File: src/rtl/clock_divider.sv
// clock_divider: divides ClkOsc by N = InputClkFreq/OutputClkFreq into a
// registered, near-50%-duty ClkDiv.
//
// Ports:
//   ClkOsc  in   input clock; all state updates on its rising edge
//   Rst     in   asynchronous active-low reset (clears counter and ClkDiv)
//   ClkDiv  out  divided clock, driven directly from a flop
//
// Timing from reset release: low for L = N/2 edges, high for H = N-L edges,
// period N.  Odd N gives the extra cycle to the high phase.
module clock_divider #(
    parameter int InputClkFreq  = 50_000_000,
    parameter int OutputClkFreq = 100
) (
    input  logic ClkOsc,
    input  logic Rst,
    output logic ClkDiv
);

    // A zero/negative output frequency is rejected below; the fallback of 2
    // only keeps the derived widths legal while that error is reported.
    localparam int N  = (OutputClkFreq > 0) ? InputClkFreq / OutputClkFreq : 2;
    localparam int L  = N / 2;
    localparam int H  = N - L;
    localparam int CW = (N > 2) ? $clog2(N) : 1;

    localparam logic [CW-1:0] LAST = CW'(N - 1);
    localparam logic [CW-1:0] RISE = CW'(L - 1);

    generate
        if (OutputClkFreq <= 0) begin : g_bad_out
            $error("clock_divider: OutputClkFreq must be positive");
        end else if (N < 2) begin : g_bad_ratio
            $error("clock_divider: ratio below 2, OutputClkFreq too high");
        end
    endgenerate

    logic [CW-1:0] cnt;

    // cnt walks 0..N-1 and wraps; ClkDiv rises after the L-th edge of a
    // period (cnt==L-1) and falls on the N-th (cnt==N-1).  For N=2 these
    // two points are adjacent, so ClkDiv toggles every edge.
    always_ff @(posedge ClkOsc or negedge Rst) begin
        if (!Rst) begin
            cnt    <= '0;
            ClkDiv <= 1'b0;
        end else begin
            if (cnt == LAST) begin
                cnt <= '0;
            end else begin
                cnt <= cnt + 1'b1;
            end
            if (cnt == RISE) begin
                ClkDiv <= 1'b1;
            end else if (cnt == LAST) begin
                ClkDiv <= 1'b0;
            end
        end
    end

    // H is kept as a named quantity of the timing contract; it is implied
    // by the RISE/LAST compare points above.
    logic unused_h;
    assign unused_h = (H > 0);

endmodule

File: config.mk
export PLATFORM = ihp-sg13g2
export DESIGN_NAME = clock_divider
export DESIGN_NICKNAME = d
export VERILOG_FILES = /design/src/rtl/clock_divider.sv
export SDC_FILE = /design/constraint.sdc
export NUM_CORES = 1
export LEC_CHECK = 0
export ABC_AREA = 0
export ABC_CLOCK_PERIOD_IN_PS = 2700
export BUFFER_PORTS_ARGS = -buffer_cell sg13g2_buf_2
export CORE_AREA = 24 24 87 90
export CTS_CLUSTER_DIAMETER = 40
export DETAILED_ROUTE_END_ITERATION = 10
export DIE_AREA = 0 0 111 114
export SLEW_MARGIN = 0
export SYNTH_ARGS = -nofsm -noshare
export SYNTH_HDL_FRONTEND = slang
export SYNTH_SLANG_ARGS = --single-unit
export TNS_END_PERCENT = 30
File: constraint.sdc
create_clock -name ClkOsc -period 2.7 [get_ports ClkOsc]
set_clock_uncertainty 0.05 [all_clocks]
set_input_delay 0.27 -clock ClkOsc [delete_from_list [all_inputs] [get_ports ClkOsc]]
set_output_delay 0.27 -clock ClkOsc [all_outputs]
set_load 0.01 [all_outputs]
File: ihp-sg13g2_excerpts/config.mk
# Some lines of ihp-sg13g2/config.mk
# The design's config.mk overrides what is set with ?=.
export DONT_USE_CELLS += \
sg13g2_lgcp_1 \
sg13g2_sighold \
sg13g2_slgcp_1 \
sg13g2_dfrbp_2
export MIN_ROUTING_LAYER    ?= Metal2
export MAX_ROUTING_LAYER    ?= Metal5
File: ihp-sg13g2_excerpts/tech.lef
# Some lines of ihp-sg13g2/lef/sg13g2_tech.lef
LAYER Metal1
  TYPE ROUTING ;
  DIRECTION HORIZONTAL ;
  PITCH 0.42 ;
  WIDTH 0.16 ;
END Metal1
LAYER Metal2
  TYPE ROUTING ;
  DIRECTION VERTICAL ;
  PITCH 0.48 ;
  WIDTH 0.20 ;
END Metal2
LAYER Metal3
  TYPE ROUTING ;
  DIRECTION HORIZONTAL ;
  PITCH 0.42 ;
  WIDTH 0.20 ;
END Metal3
LAYER Metal4
  TYPE ROUTING ;
  DIRECTION VERTICAL ;
  PITCH 0.48 ;
  WIDTH 0.20 ;
END Metal4
LAYER Metal5
  TYPE ROUTING ;
  DIRECTION HORIZONTAL ;
  PITCH 0.42 ;
  WIDTH 0.20 ;
END Metal5
# Some lines of ihp-sg13g2/lef/sg13g2_stdcell.lef
SITE CoreSite
  CLASS CORE ;
  SIZE 0.48 BY 3.78 ;
END CoreSite
File: ihp-sg13g2_excerpts/setRC.tcl
# Some lines of ihp-sg13g2/setRC.tcl
# Resistance in kohm and capacitance in pF, per um of wire. Final timing uses extracted values instead.
set_layer_rc -layer Metal2 -resistance 2.53519E-03 -capacitance 1.69121E-04
set_layer_rc -layer Metal3 -resistance 1.54329E-03 -capacitance 1.82832E-04
set_layer_rc -layer Metal4 -resistance 6.31424E-04 -capacitance 1.66454E-04
set_layer_rc -layer Metal5 -resistance 6.84051E-04 -capacitance 8.57431E-05
set_wire_rc -signal -resistance 2.07259E-03 -capacitance 1.73072E-04
set_wire_rc -clock -resistance 2.48603E-03 -capacitance 1.44812E-04
File: ihp-sg13g2_excerpts/cells.lib
/* An excerpt, not the whole library; the values are those that the flow read. Cells: for some kinds
   of gate, the type with the most total area after synthesis (run 1). Some cells of the worst setup
   path after layout (run 1) are included. Some of that path's arcs have their delay table, with
   only the index points near the path's slews and loads. Further tables are examples, with their
   first few index points only. Other cells, attributes and tables are omitted. */
/* ihp-sg13g2/lib/sg13g2_stdcell_typ_1p20V_25C.lib */
library (sg13g2_stdcell_typ_1p20V_25C) {
  delay_model : table_lookup;
  capacitive_load_unit (1,pf);
  leakage_power_unit : "1pW";
  time_unit : "1ns";
  voltage_unit : "1V";
  nom_temperature : 25;
  nom_voltage : 1.2;
  operating_conditions (sg13g2_stdcell_typ_1p20V_25C) {
    process : 1;
    temperature : 25;
    voltage : 1.2;
  }
  lu_table_template (TIMING_DELAY_7x7ds1) {
    variable_1 : input_net_transition;
    variable_2 : total_output_net_capacitance;
  }
  power_lut_template (passive_POWER_7x1ds1) {
    variable_1 : input_transition_time;
  }
  cell (sg13g2_dfrbpq_1) {
    area : 48.9888;
    cell_leakage_power : 510.516;
    pin (Q) {
      direction : "output";
      function : "IQ";
      max_capacitance : 0.3;
      timing () {
        related_pin : "CLK";
        timing_sense : non_unate;
        timing_type : rising_edge;
        cell_rise (TIMING_DELAY_7x7ds1) {
          index_1 ("0.0186, 0.0966, 0.174");
          index_2 ("0.001, 0.0234, 0.039");
          values ( \
            "0.156312, 0.221556, 0.264872", \
            "0.193883, 0.259702, 0.303134", \
            "0.219552, 0.28525, 0.328671" \
          );
        }
      }
    }
    pin (CLK) {
      direction : "input";
      capacitance : 0.00276968;
      internal_power () {
        rise_power (passive_POWER_7x1ds1) {
          index_1 ("0.0186, 0.0966");
          values ( \
            "0.0110468, 0.0106605" \
          );
        }
      }
    }
    pin (D) {
      direction : "input";
      capacitance : 0.00141962;
    }
    pin (RESET_B) {
      direction : "input";
      capacitance : 0.00508666;
    }
    ff (IQ,IQN) {
      clear : "RESET_B'";
      clocked_on : "CLK";
      next_state : "D";
    }
  }
  cell (sg13g2_inv_1) {
    area : 5.4432;
    cell_leakage_power : 63.0032;
    pin (Y) {
      direction : "output";
      function : "!(A)";
      max_capacitance : 0.3;
    }
    pin (A) {
      direction : "input";
      capacitance : 0.00286745;
    }
  }
  cell (sg13g2_nand4_1) {
    area : 10.8864;
    cell_leakage_power : 91.5718;
    pin (Y) {
      direction : "output";
      function : "!(A*B*C*D)";
      max_capacitance : 0.3;
      timing () {
        related_pin : "D";
        timing_sense : negative_unate;
        timing_type : combinational;
        cell_fall (TIMING_DELAY_7x7ds1) {
          index_1 ("0.0186, 0.0966, 0.174");
          index_2 ("0.001, 0.0234");
          values ( \
            "0.0829563, 0.26089", \
            "0.108794, 0.289985", \
            "0.1265, 0.313436" \
          );
        }
      }
    }
    pin (A) {
      direction : "input";
      capacitance : 0.00287103;
    }
    pin (B) {
      direction : "input";
      capacitance : 0.00301034;
    }
    pin (C) {
      direction : "input";
      capacitance : 0.00302907;
    }
    pin (D) {
      direction : "input";
      capacitance : 0.00299934;
    }
  }
  cell (sg13g2_nor2_1) {
    area : 7.2576;
    pin (Y) {
      direction : "output";
      function : "!(A+B)";
      max_capacitance : 0.3;
      timing () {
        related_pin : "A";
        timing_sense : negative_unate;
        timing_type : combinational;
        cell_fall (TIMING_DELAY_7x7ds1) {
          index_1 ("0.174, 0.3294, 0.6408");
          index_2 ("0.001, 0.0234");
          values ( \
            "0.0665129, 0.158645", \
            "0.0866908, 0.21205", \
            "0.113926, 0.290583" \
          );
        }
      }
    }
    pin (A) {
      direction : "input";
      capacitance : 0.00304068;
    }
    pin (B) {
      direction : "input";
      capacitance : 0.00291906;
    }
  }
  cell (sg13g2_nor4_2) {
    area : 21.7728;
    pin (Y) {
      direction : "output";
      function : "!(A+B+C+D)";
      max_capacitance : 0.6;
      timing () {
        related_pin : "B";
        timing_sense : negative_unate;
        timing_type : combinational;
        cell_rise (TIMING_DELAY_7x7ds1) {
          index_1 ("0.0186, 0.0966");
          index_2 ("0.001, 0.0468");
          values ( \
            "0.106402, 0.381209", \
            "0.131772, 0.407908" \
          );
        }
      }
    }
    pin (A) {
      direction : "input";
      capacitance : 0.00575888;
    }
    pin (B) {
      direction : "input";
      capacitance : 0.00571716;
    }
    pin (C) {
      direction : "input";
      capacitance : 0.00567206;
    }
    pin (D) {
      direction : "input";
      capacitance : 0.00553397;
    }
  }
  cell (sg13g2_or4_1) {
    area : 14.5152;
    pin (X) {
      direction : "output";
      function : "(A+B+C+D)";
      max_capacitance : 0.3;
      timing () {
        related_pin : "C";
        timing_sense : positive_unate;
        timing_type : combinational;
        cell_fall (TIMING_DELAY_7x7ds1) {
          index_1 ("0.0966, 0.174, 0.3294");
          index_2 ("0.001, 0.0234");
          values ( \
            "0.191865, 0.279143", \
            "0.213231, 0.301363", \
            "0.247228, 0.338341" \
          );
        }
      }
    }
    pin (A) {
      direction : "input";
      capacitance : 0.00258785;
    }
    pin (B) {
      direction : "input";
      capacitance : 0.00249715;
    }
    pin (C) {
      direction : "input";
      capacitance : 0.00246439;
    }
    pin (D) {
      direction : "input";
      capacitance : 0.00238229;
    }
  }
  cell (sg13g2_xnor2_1) {
    area : 14.5152;
    cell_leakage_power : 194.767;
    pin (Y) {
      direction : "output";
      function : "!(A^B)";
      max_capacitance : 0.3;
    }
    pin (A) {
      direction : "input";
      capacitance : 0.00562179;
    }
    pin (B) {
      direction : "input";
      capacitance : 0.00508831;
    }
  }
}
### Cells and area after synthesis (run 1), for the excerpt's cell types

Cells by type:

| library cell | count | total area (um^2) |
|---|---|---|
| dfrbpq_1 | 20 | 979.8 |
| xnor2_1 | 10 | 145.2 |
| nand4_1 | 7 | 76.2 |
| inv_1 | 9 | 49.0 |
| nor4_2 | 2 | 43.5 |
| nor2_1 | 5 | 36.3 |
| or4_1 | 2 | 29.0 |
| other types (15) | 36 | 368.3 |
| total | 91 | 1727.3 |

### Worst setup path after layout (run 1), arc by arc

With extracted wires. A load is pins plus wire; the timer also models wire resistance, so a delay can differ from the table's value at that load.

| start of the path | value |
|---|---|
| path type | register to register |
| clock arrival at the launching flip-flop | 0.1864 ns |

Arc by arc:

| library cell | arc | edges | wire delay to the input (ns) | input slew (ns) | load capacitance (pF) | cell delay (ns) |
|---|---|---|---|---|---|---|
| dfrbpq_1 | CLK->Q | rise->rise | 0.0000 | 0.0545 | 0.0268 | 0.2483 |
| nand4_1 | D->Y | rise->fall | 0.0002 | 0.1144 | 0.0172 | 0.2447 |
| or4_1 | C->X | fall->fall | 0.0001 | 0.2184 | 0.0063 | 0.2441 |
| nor4_2 | B->Y | fall->rise | 0.0000 | 0.0533 | 0.0359 | 0.3270 |
| nor2_1 | A->Y | rise->fall | 0.0006 | 0.3492 | 0.0032 | 0.1012 |

| end of the path | value |
|---|---|
| data arrival time | 1.3526 ns |
| data required time | 2.7121 ns |
| setup slack | 1.3594 ns |

==> results of run 1 <==
==> cells in the final DEF, fill, tap and decap left out, drive strengths merged, types with 2 or more instances in the layout <==
cell | Yosys | final
a21oi | 4 | 4
inv | 9 | 9
xor2 | 4 | 4
nor4 | 4 | 4
nand2 | 5 | 5
nand4 | 7 | 7
nand3 | 7 | 7
nor2 | 5 | 5
dfrbpq | 20 | 20
or3 | 2 | 2
xnor2 | 10 | 10
o21ai | 4 | 4
or4 | 3 | 3
buf | 2 | 9
==> critical path: cells and delay by family (launching register included) <==
family           cells  cell delay [ns]
and+or+nand+nor      4             0.91
DFF                  1             0.25
==> report_power, final <==
part | switching [W] | total [W] | internal [W]
clock network | 0.0000575 | 0.0000943 | 0.0000368
registers | 0 | 0.000392 | 0.000392
logic | 0.00000360 | 0.00000443 | 0.000000824
total | 0.0000611 | 0.000491 | 0.000430
==> registers in the layout, indices dropped and copies added (netlist names) <==
| register | cells |
|---|---|
| cnt | 19 |
| ClkDiv | 1 |
==> Yosys cell counts <==
cell      count
dfrbpq_1     20
xnor2_1      10
inv_1         9
nand3_1       7
nand4_1       7
nand2_1       5
nor2_1        5
a21oi_1       4
o21ai_1       4
xor2_1        4
nor4_1        2
nor4_2        2
or3_1         2
or4_1         2
a21o_1        1
and3_1        1
and4_1        1
buf_1         1
buf_2         1
nor3_1        1
or2_1         1
or4_2         1
==> through the flow <==
step | hold slack (ns) | worst slack, ns | util (%) | instance area [um2] | std cells
4_1_cts | 0.239 | 1.36 | 47.0 | 1790 | 98
2_1_floorplan | 0.214 | 1.53 | - | 1730 | 91
5_1_grt | 0.228 | 1.21 | 47.0 | 1790 | 98
3_5_place_dp | 0.233 | 1.36 | 45.8 | 1740 | 93
3_3_place_gp | 0.235 | 1.42 | 45.8 | 1740 | 93
6_report | 0.243 | 1.36 | 47.0 | 1790 | 98
==> cells by family (layout without fill, tap and decap cells) <==
group / Yosys count / after routing / share of synthesized area [%]
buffers and inverters: 11 / 18 / 3.78
flip-flops: 20 / 20 / 56.7
AND/OR/NAND/NOR: 37 / 37 / 22.8
AO/OA/AOI/OAI: 9 / 9 / 4.94
XOR/XNOR: 14 / 14 / 11.8
==> routing by layer <==
metal / GRT usage, % / vias to the layer above / share of wire [%]
Metal1: - / 348 / -
Metal2: 7.06 / 283 / 52
Metal3: 4.43 / 2 / 47
Metal4: 0 / 0 / 0.67
Metal5: 0 / - / 0
==> area by class of cell <==
type	count	share of cell area (%)
sequential	20	54.8
multi-input combinational	60	38.1
inverter	9	2.74
clock buffer	5	2.54
timing repair buffer	4	1.83
==> path summary, 6_finish.rpt <==
kind | cells past startpoint | startpoint | end
setup / recovery | 4 | cnt[0]$_DFF_PN0_ | cnt[15]$_DFF_PN0_
hold / removal | 1 | Rst | cnt[16]$_DFF_PN0_
setup reg to reg | 4 | cnt[0]$_DFF_PN0_ | cnt[15]$_DFF_PN0_
hold reg to reg | 1 | cnt[10]$_DFF_PN0_ | cnt[10]$_DFF_PN0_
max in group asynchronous | 2 | Rst | cnt[3]$_DFF_PN0_
min in group ClkOsc | 1 | cnt[10]$_DFF_PN0_ | cnt[10]$_DFF_PN0_
==> flow_summary.toml, run 1 <==
[outcome]
status = "finished, final reports clean"

[synthesis]
post-synth-top-area-fraction_pct = 56.7
seq_area_frac_synth_pct = 56.7
synth_nets = 93
ys.warnings.count = 1
synth_cells = 91
ys_types = 22
synth_area_per_cell_um2 = 19.0
netlist.top_cell.by_area = "dfrbpq_1"
yosys-top-cells-area = "dfrbpq_1 57%, xnor2_1 8.4%, nand4_1 4.4%"
ys_ff_latch = 20
synth_area_um2 = 1730

[floorplan]
initial_utilization_pct = 45.4
die-area_um2 = 12700
dieWidth_um = 111
rows = 16
ios = 3
tapCellCount = 0
core_area_um2 = 3800
die_h_um = 114

[global_route]
grt_start_max_net_pins = 9
grt_first_pass_wirelength_mm = 3.79
grt_pass1_vias = 679
grt.total_usage_pct = 2.79
grt_remaining_overflow = 0
antenna_found_initial = 0

[power]
power.leakage_nw = 131
power.density_nw_per_um2 = 275
ir_drop_mv = 1.79
p_total_w = 0.000491

[timing]
fmax_ghz = 0.746
setup_viol = 0
period_needed_ns = 1.34
rsz0062_at_grt = "no"
slew_headroom_pct = 86.1
finalHoldViolCount = 0
tightest_slew_ns = 0.349
drv_fanout = 0
fin_tns_setup_ns = 0
period_share_pct = 49.7
drv_slew = 0

[final_layout]
n_fill_cell = 224
regArea_um2 = 980
fin_nets = 102
drive_above_1_share_pct = 10.2
num_antenna_cells = 0
multi_input_area_um2 = 682
syn2layout_area_growth_pct = 3.57

[detailed_routing]
via_count = 633
drc = 0
ant_nets = 0
metal4_wirelength_um = 14
first_iter_violations = 60
dr.pass1.iters = 4
wl_per_cell_um = 21.3
wl_metal2_mm = 1.09
route.metal3.wl_um = 981
vias_per_cell = 6.46
drt-total-wl_mm = 2.09

[worst_setup_path]
crit_fanout = 8
arrival_ns = 1.35
critPathCaptureType = "register"
max_stage_delay_ns = 0.33
path_cells = "nand4_1 > or4_1 > nor4_2 > nor2_1"
crit_type = "reg2reg"
cp.required_ns = 2.71
crit_path_top_delay_cell = "nor4_2"
startpoint_type = "register"
r2r_setup_slack_ns = 1.36

[clocking]
clockBufferDepth = 2
cts_tree = "built"
postCtsSetupRepairBufs = 0
cts_root_buffer = "buf_2"
clkTransAtPathRegs_ns = 0.05
cts-resized-gates = 0
hold_buffers = 0
cts_buffers = 5
clk_latency_ns = 0.19
cts_htree_levels = 2
cts_sinks = 20

[run]
cap_violations = 0

[hold_path]
hp-class = "in2async"

[place]
dp_hpwl_mm = 1.61
gp_congestion = 0.469
portBuffers = 2
Note: power is estimated with default switching activity, not from simulation.
==> run 2: changes to the inputs <==
--- a/config.mk
+++ b/config.mk
@@ -6,7 +6,7 @@
 export NUM_CORES = 1
 export LEC_CHECK = 0
 export ABC_AREA = 0
-export ABC_CLOCK_PERIOD_IN_PS = 2700
+export ABC_CLOCK_PERIOD_IN_PS = 1100
 export BUFFER_PORTS_ARGS = -buffer_cell sg13g2_buf_2
 export CORE_AREA = 24 24 87 90
 export CTS_CLUSTER_DIAMETER = 40
==> constraint.sdc (replaced) <==
create_clock -name ClkOsc -period 1.1 [get_ports ClkOsc]
set_clock_uncertainty 0.05 [all_clocks]
set_input_delay 0.11 -clock ClkOsc [delete_from_list [all_inputs] [get_ports ClkOsc]]
set_output_delay 0.11 -clock ClkOsc [all_outputs]
set_load 0.01 [all_outputs]
==> run 2 against run 1 <==
Effect of this change:
- global-route usage increased by 0.27 points
- utilization increased by 7.1 points
- critical path depth increased by 2
- highest routed layer unchanged
- sequential cell count unchanged
- the flow now finishes with violations (setup timing)
- clock-buffer cell count increased by 1
- final cell count increased by 35%
- wire length increased by 18%
==> flow_summary.toml, run 2 (synthesized netlist as in run 1, its figures left out) <==
[timing]
drv_slew = 0
period_needed_ns = 1.12
fin_tns_setup_ns = -0.0356
fmax_ghz = 0.889
slew_headroom_pct = 90.8
tightest_slew_ns = 0.230
setup_ws_ns = -0.0248
hold_slack_ns = 0.0815
rsz0062_at_grt = "yes"
drv_fanout = 0
setup_viol = 3
period_share_pct = 102
finalHoldViolCount = 0

[worst_setup_path]
cp.required_ns = 1.12
crit_type = "reg2reg"
timing.rr.start = "cnt[9]$_DFF_PN0_"
startpoint_type = "register"
arrival_ns = 1.15
reg2reg_depth = 6
r2r-end = "cnt[18]$_DFF_PN0_"
setup.worst_path.end = "cnt[18]$_DFF_PN0_"
r2r_setup_slack_ns = -0.02
critPathCaptureType = "register"
crit_fanout = 5
cp-startpoint = "cnt[9]$_DFF_PN0_"

[global_route]
grt_first_pass_wirelength_mm = 4.23
antenna_found_initial = 0
grt.busiest_layer = "Metal2"
grt_util_metal2_pct = 7.71
grt.total_usage_pct = 3.06
metal4_usage_pct = 0
use_metal3_pct = 4.89
grt_start_max_net_pins = 9
grt_remaining_overflow = 0
grt_pass1_vias = 761

[detailed_routing]
vias_per_cell = 5.89
dr.pass1.iters = 4
drc = 0
via_count = 777
first_iter_violations = 33
wl_per_cell_um = 18.6
drt-total-wl_mm = 2.46
ant_nets = 0

[clocking]
clk_latency_ns = 0.19
cts_sinks = 20
cts_tree = "built"
clockBufferDepth = 2
cts_buffers = 5
cts_root_buffer = "buf_2"
hold_buffers = 0
clkTransAtPathRegs_ns = 0.06
cts_htree_levels = 2

[final_layout]
top_register = "cnt"
final_area_um2 = 2060
layout_common_cells = "29 x buf_1, 15 x dfrbpq_1, 14 x buf_2, 10 x xnor2_1, 9 x inv_1"
drive_above_1_share_pct = 16.7
num_antenna_cells = 0
layout.cells.most_common = "buf_1"
syn2layout_area_growth_pct = 19.1
fin_nets = 135
final_util_pct = 54.1
top_regs = "cnt (19), ClkDiv (1)"
largest_reg_flops = 19

[place]
dp_hpwl_mm = 1.84
gp_congestion = 0.458
dp_slack_ns = -0.0516
portBuffers = 2
placed_cell_area_um2 = 1920

[floorplan]
die_h_um = 114
ios = 3
dieWidth_um = 111
core_area_um2 = 3800
rows = 16
die-area_um2 = 12700
tapCellCount = 0
initial_utilization_pct = 45.4

[outcome]
status = "complete, but fails checks"
violations = "setup timing"

[power]
power.leakage_nw = 119
ir_drop_mv = 7.03
power.density_nw_per_um2 = 593

[hold_path]
hp-class = "in2async"

[run]
cap_violations = 0
==> run 2: changes by cell type in the layout (fill, tap and decap cells not counted), sizes merged <==
cell	delta
buf	+34
==> run 2: final cells by class <==
cell class	count	area, um2
flip-flops and latches	20	989
clock buffers	6	52.6
fillers	206	1750
inverters	9	49.0
repair buffers	37	285
multi-input cells	60	682
==> run 2: worst min path at each step <==
stage	startpoint	endpoint	slack (ns)	depth (start not counted)
floorplan	Rst	ClkDiv$_DFFE_PN0P_	0.16	0
global placement	cnt[11]$_DFF_PN0_	cnt[11]$_DFF_PN0_	0.24	1
detailed placement	cnt[11]$_DFF_PN0_	cnt[11]$_DFF_PN0_	0.24	1
CTS	Rst	cnt[1]$_DFF_PN0_	0.08	1
global route	Rst	cnt[0]$_DFF_PN0_	0.07	1
finish	Rst	cnt[1]$_DFF_PN0_	0.08	1
==> run 2: where the power goes <==
| group | total, W | internal (W) | switching (W) |
|---|---|---|---|
| combinational | 0.0000112 | 0.00000202 | 0.00000914 |
| clock | 0.000245 | 0.000100 | 0.000145 |
| sequential | 0.000964 | 0.000964 | 0 |
==> run 2: metrics by stage <==
step | total power [W] | std cells
detailed placement | 0.000990 | 116
floorplan | 0.000980 | 91
global placement | 0.000990 | 116
global route | 0.00126 | 132
finish | 0.00122 | 132
CTS | 0.00123 | 124
==> run 2: timing repair <==
item | CTS | global route
resized for setup | 0 | 4
gates cloned | 0 | 0
pin swaps | 2 | 6
setup endpoints to repair | 8 | 10
setup buffers | 2 | 8
==> run 2: metal layers <==
metal,vias to the layer above,wire [um]
Metal1,415,-
Metal2,353,1350
Metal3,9,1070
Metal4,0,41
Metal5,-,0
==> run 2: critical path, stage by stage (launching register included) <==
cell and delay, ns:
dfrbpq_2 0.20, nand4_1 0.10, buf_2 0.11, or4_2 0.28
buf_2 0.10, o21ai_1 0.09, a21oi_1 0.08
==> run 3: changes to the inputs <==
--- a/config.mk
+++ b/config.mk
@@ -12,8 +12,9 @@
 export CTS_CLUSTER_DIAMETER = 40
 export DETAILED_ROUTE_END_ITERATION = 10
 export DIE_AREA = 0 0 111 114
+export PLACE_DENSITY = 0.77
 export SLEW_MARGIN = 0
 export SYNTH_ARGS = -nofsm -noshare
 export SYNTH_HDL_FRONTEND = slang
 export SYNTH_SLANG_ARGS = --single-unit
-export TNS_END_PERCENT = 30
+export TNS_END_PERCENT = 20
==> run 3 against run 2 <==
Effect of this change:
- the flow still finishes with violations (setup timing)
- non-clock buffer count fell by 8
- via count fell by 3.5%
- worst setup slack got worse by 0.013 ns
- sequential power barely moved
- maximum frequency fell by 1.2%
- largest cell class unchanged
- final cell count fell by 4.5%
- sequential cell count did not move
==> flow_summary.toml, run 3 (synthesized netlist as in run 1, its figures left out) <==
[outcome]
status = "complete, but fails checks"
violations = "setup timing"

[clocking]
cts_sinks = 20
clockBufferDepth = 2
cts_tree = "built"
clkTransAtPathRegs_ns = 0.06
clk_latency_ns = 0.19
cts_root_buffer = "buf_2"
cts_buffers = 5
hold_buffers = 0
cts_htree_levels = 2

[floorplan]
core_area_um2 = 3800
initial_utilization_pct = 45.4
rows = 16
tapCellCount = 0
ios = 3
dieWidth_um = 111
die_h_um = 114
die-area_um2 = 12700

[global_route]
grt_pass1_vias = 751
grt_start_max_net_pins = 9
grt_util_metal2_pct = 8.72
grt.total_usage_pct = 3.35
antenna_found_initial = 0
grt_first_pass_wirelength_mm = 4.38
use_metal3_pct = 5.09
grt_remaining_overflow = 0
metal4_usage_pct = 0.116
grt.busiest_layer = "Metal2"

[detailed_routing]
dr.pass1.iters = 4
wl_per_cell_um = 20.9
drc = 0
first_iter_violations = 36
ant_nets = 0
drt-total-wl_mm = 2.63
via_count = 750
vias_per_cell = 5.95

[final_layout]
final_util_pct = 52.9
layout_common_cells = "26 x buf_1, 13 x dfrbpq_1, 11 x buf_2, 10 x xnor2_1, 9 x inv_1"
n_fill_cell = 223
num_antenna_cells = 0
layout.cells.most_common = "buf_1"
largest_reg_flops = 19
drive_above_1_share_pct = 17.5
multi_input_area_um2 = 682
top_regs = "cnt (19), ClkDiv (1)"
top_register = "cnt"
syn2layout_area_growth_pct = 16.5
final_area_um2 = 2010
regArea_um2 = 992
fin_nets = 127
fin_cells = 126

[place]
dp_cells = 114
gp_congestion = 0.458
dp_hpwl_mm = 2.01
portBuffers = 2
placed_cell_area_um2 = 1900

[worst_setup_path]
timing.rr.start = "cnt[7]$_DFF_PN0_"
r2r_setup_slack_ns = -0.04
crit_fanout = 5
cpMostUsedCell = "buf_1"
crit_path_top_delay_cell = "nor4_2"
crit_type = "reg2reg"
cp-startpoint = "cnt[7]$_DFF_PN0_"
path_cells = "nand4_1 > buf_2 > nor4_2 > buf_1 > buf_1 > xnor2_1"
max_stage_delay_ns = 0.23
arrival_ns = 1.16
startpoint_type = "register"
critPathCaptureType = "register"
cp.required_ns = 1.12

[power]
power.leakage_nw = 118
power.density_nw_per_um2 = 619
p_total_w = 0.00125
ir_drop_mv = 2.85

[timing]
drv_fanout = 0
fmax_ghz = 0.879
period_share_pct = 103
drv_slew = 0
slew_headroom_pct = 90.6
finalHoldViolCount = 0
rsz0062_at_grt = "yes"
setup_ws_ns = -0.0382
tightest_slew_ns = 0.236
setup_viol = 4
period_needed_ns = 1.14
fin_tns_setup_ns = -0.106

[hold_path]
hp-class = "in2async"

[run]
cap_violations = 0
run 3: changes by cell type in the layout (fill, tap and decap cells not counted), sizes merged:
| cell | delta |
|---|---|
| buf | -6 |
run 3: final cells by class:
cell class | count | area share [%]
Sequential cell | 20 | 49.3
Multi-Input combinational cell | 60 | 33.9
Clock buffer | 8 | 3.34
Inverter | 9 | 2.43
Timing Repair Buffer | 29 | 11.0
run 3: power by group:
part | switching (W) | internal [W] | total (W)
clock | 0.000149 | 0.000121 | 0.000270
sequential | 0 | 0.000964 | 0.000964
combinational | 0.00000944 | 0.00000202 | 0.0000115
total | 0.000159 | 0.00109 | 0.00125
run 3: path summary, 6_finish.rpt:
check,to,depth (start not counted)
hold reg to reg,cnt[14]$_DFF_PN0_,1
hold / removal,cnt[7]$_DFF_PN0_,1
setup reg to reg,cnt[12]$_DFF_PN0_,6
min in group ClkOsc,cnt[14]$_DFF_PN0_,1
setup / recovery,cnt[12]$_DFF_PN0_,6
max in group asynchronous,cnt[0]$_DFF_PN0_,2
run 3: through the flow:
stage | worst slack, ns | hold WS, ns
floorplan | 0.00164 | 0.157
detailed placement | -0.0223 | 0.240
CTS | -0.000868 | 0.0584
global route | -0.0873 | 0.0397
global placement | 0.00675 | 0.234
finish | -0.0382 | 0.0694
run 3: metal layers:
layer / vias to the layer above / share of wire, % / wire length [um]
Metal1: 400 / - / -
Metal4: 0 / 2.8 / 74
Metal5: - / 0 / 0
Metal2: 340 / 57 / 1500
Metal3: 10 / 40 / 1050
run 3: critical path, delay by kind of cell (launching register included):
kind | cells | cell delay [ns]
AND/OR/NAND/NOR | 2 | 0.37
buffers and inverters | 3 | 0.31
flip-flops | 1 | 0.20
XOR/XNOR | 1 | 0.08
run 3: what timing repair did:
item / in CTS / in global routing
hold endpoints to repair: 0 / 0
setup buffers: 2 / 2
pin swaps: 8 / 7
resized for setup: 3 / 6
endpoints found under the setup margin: 6 / 12
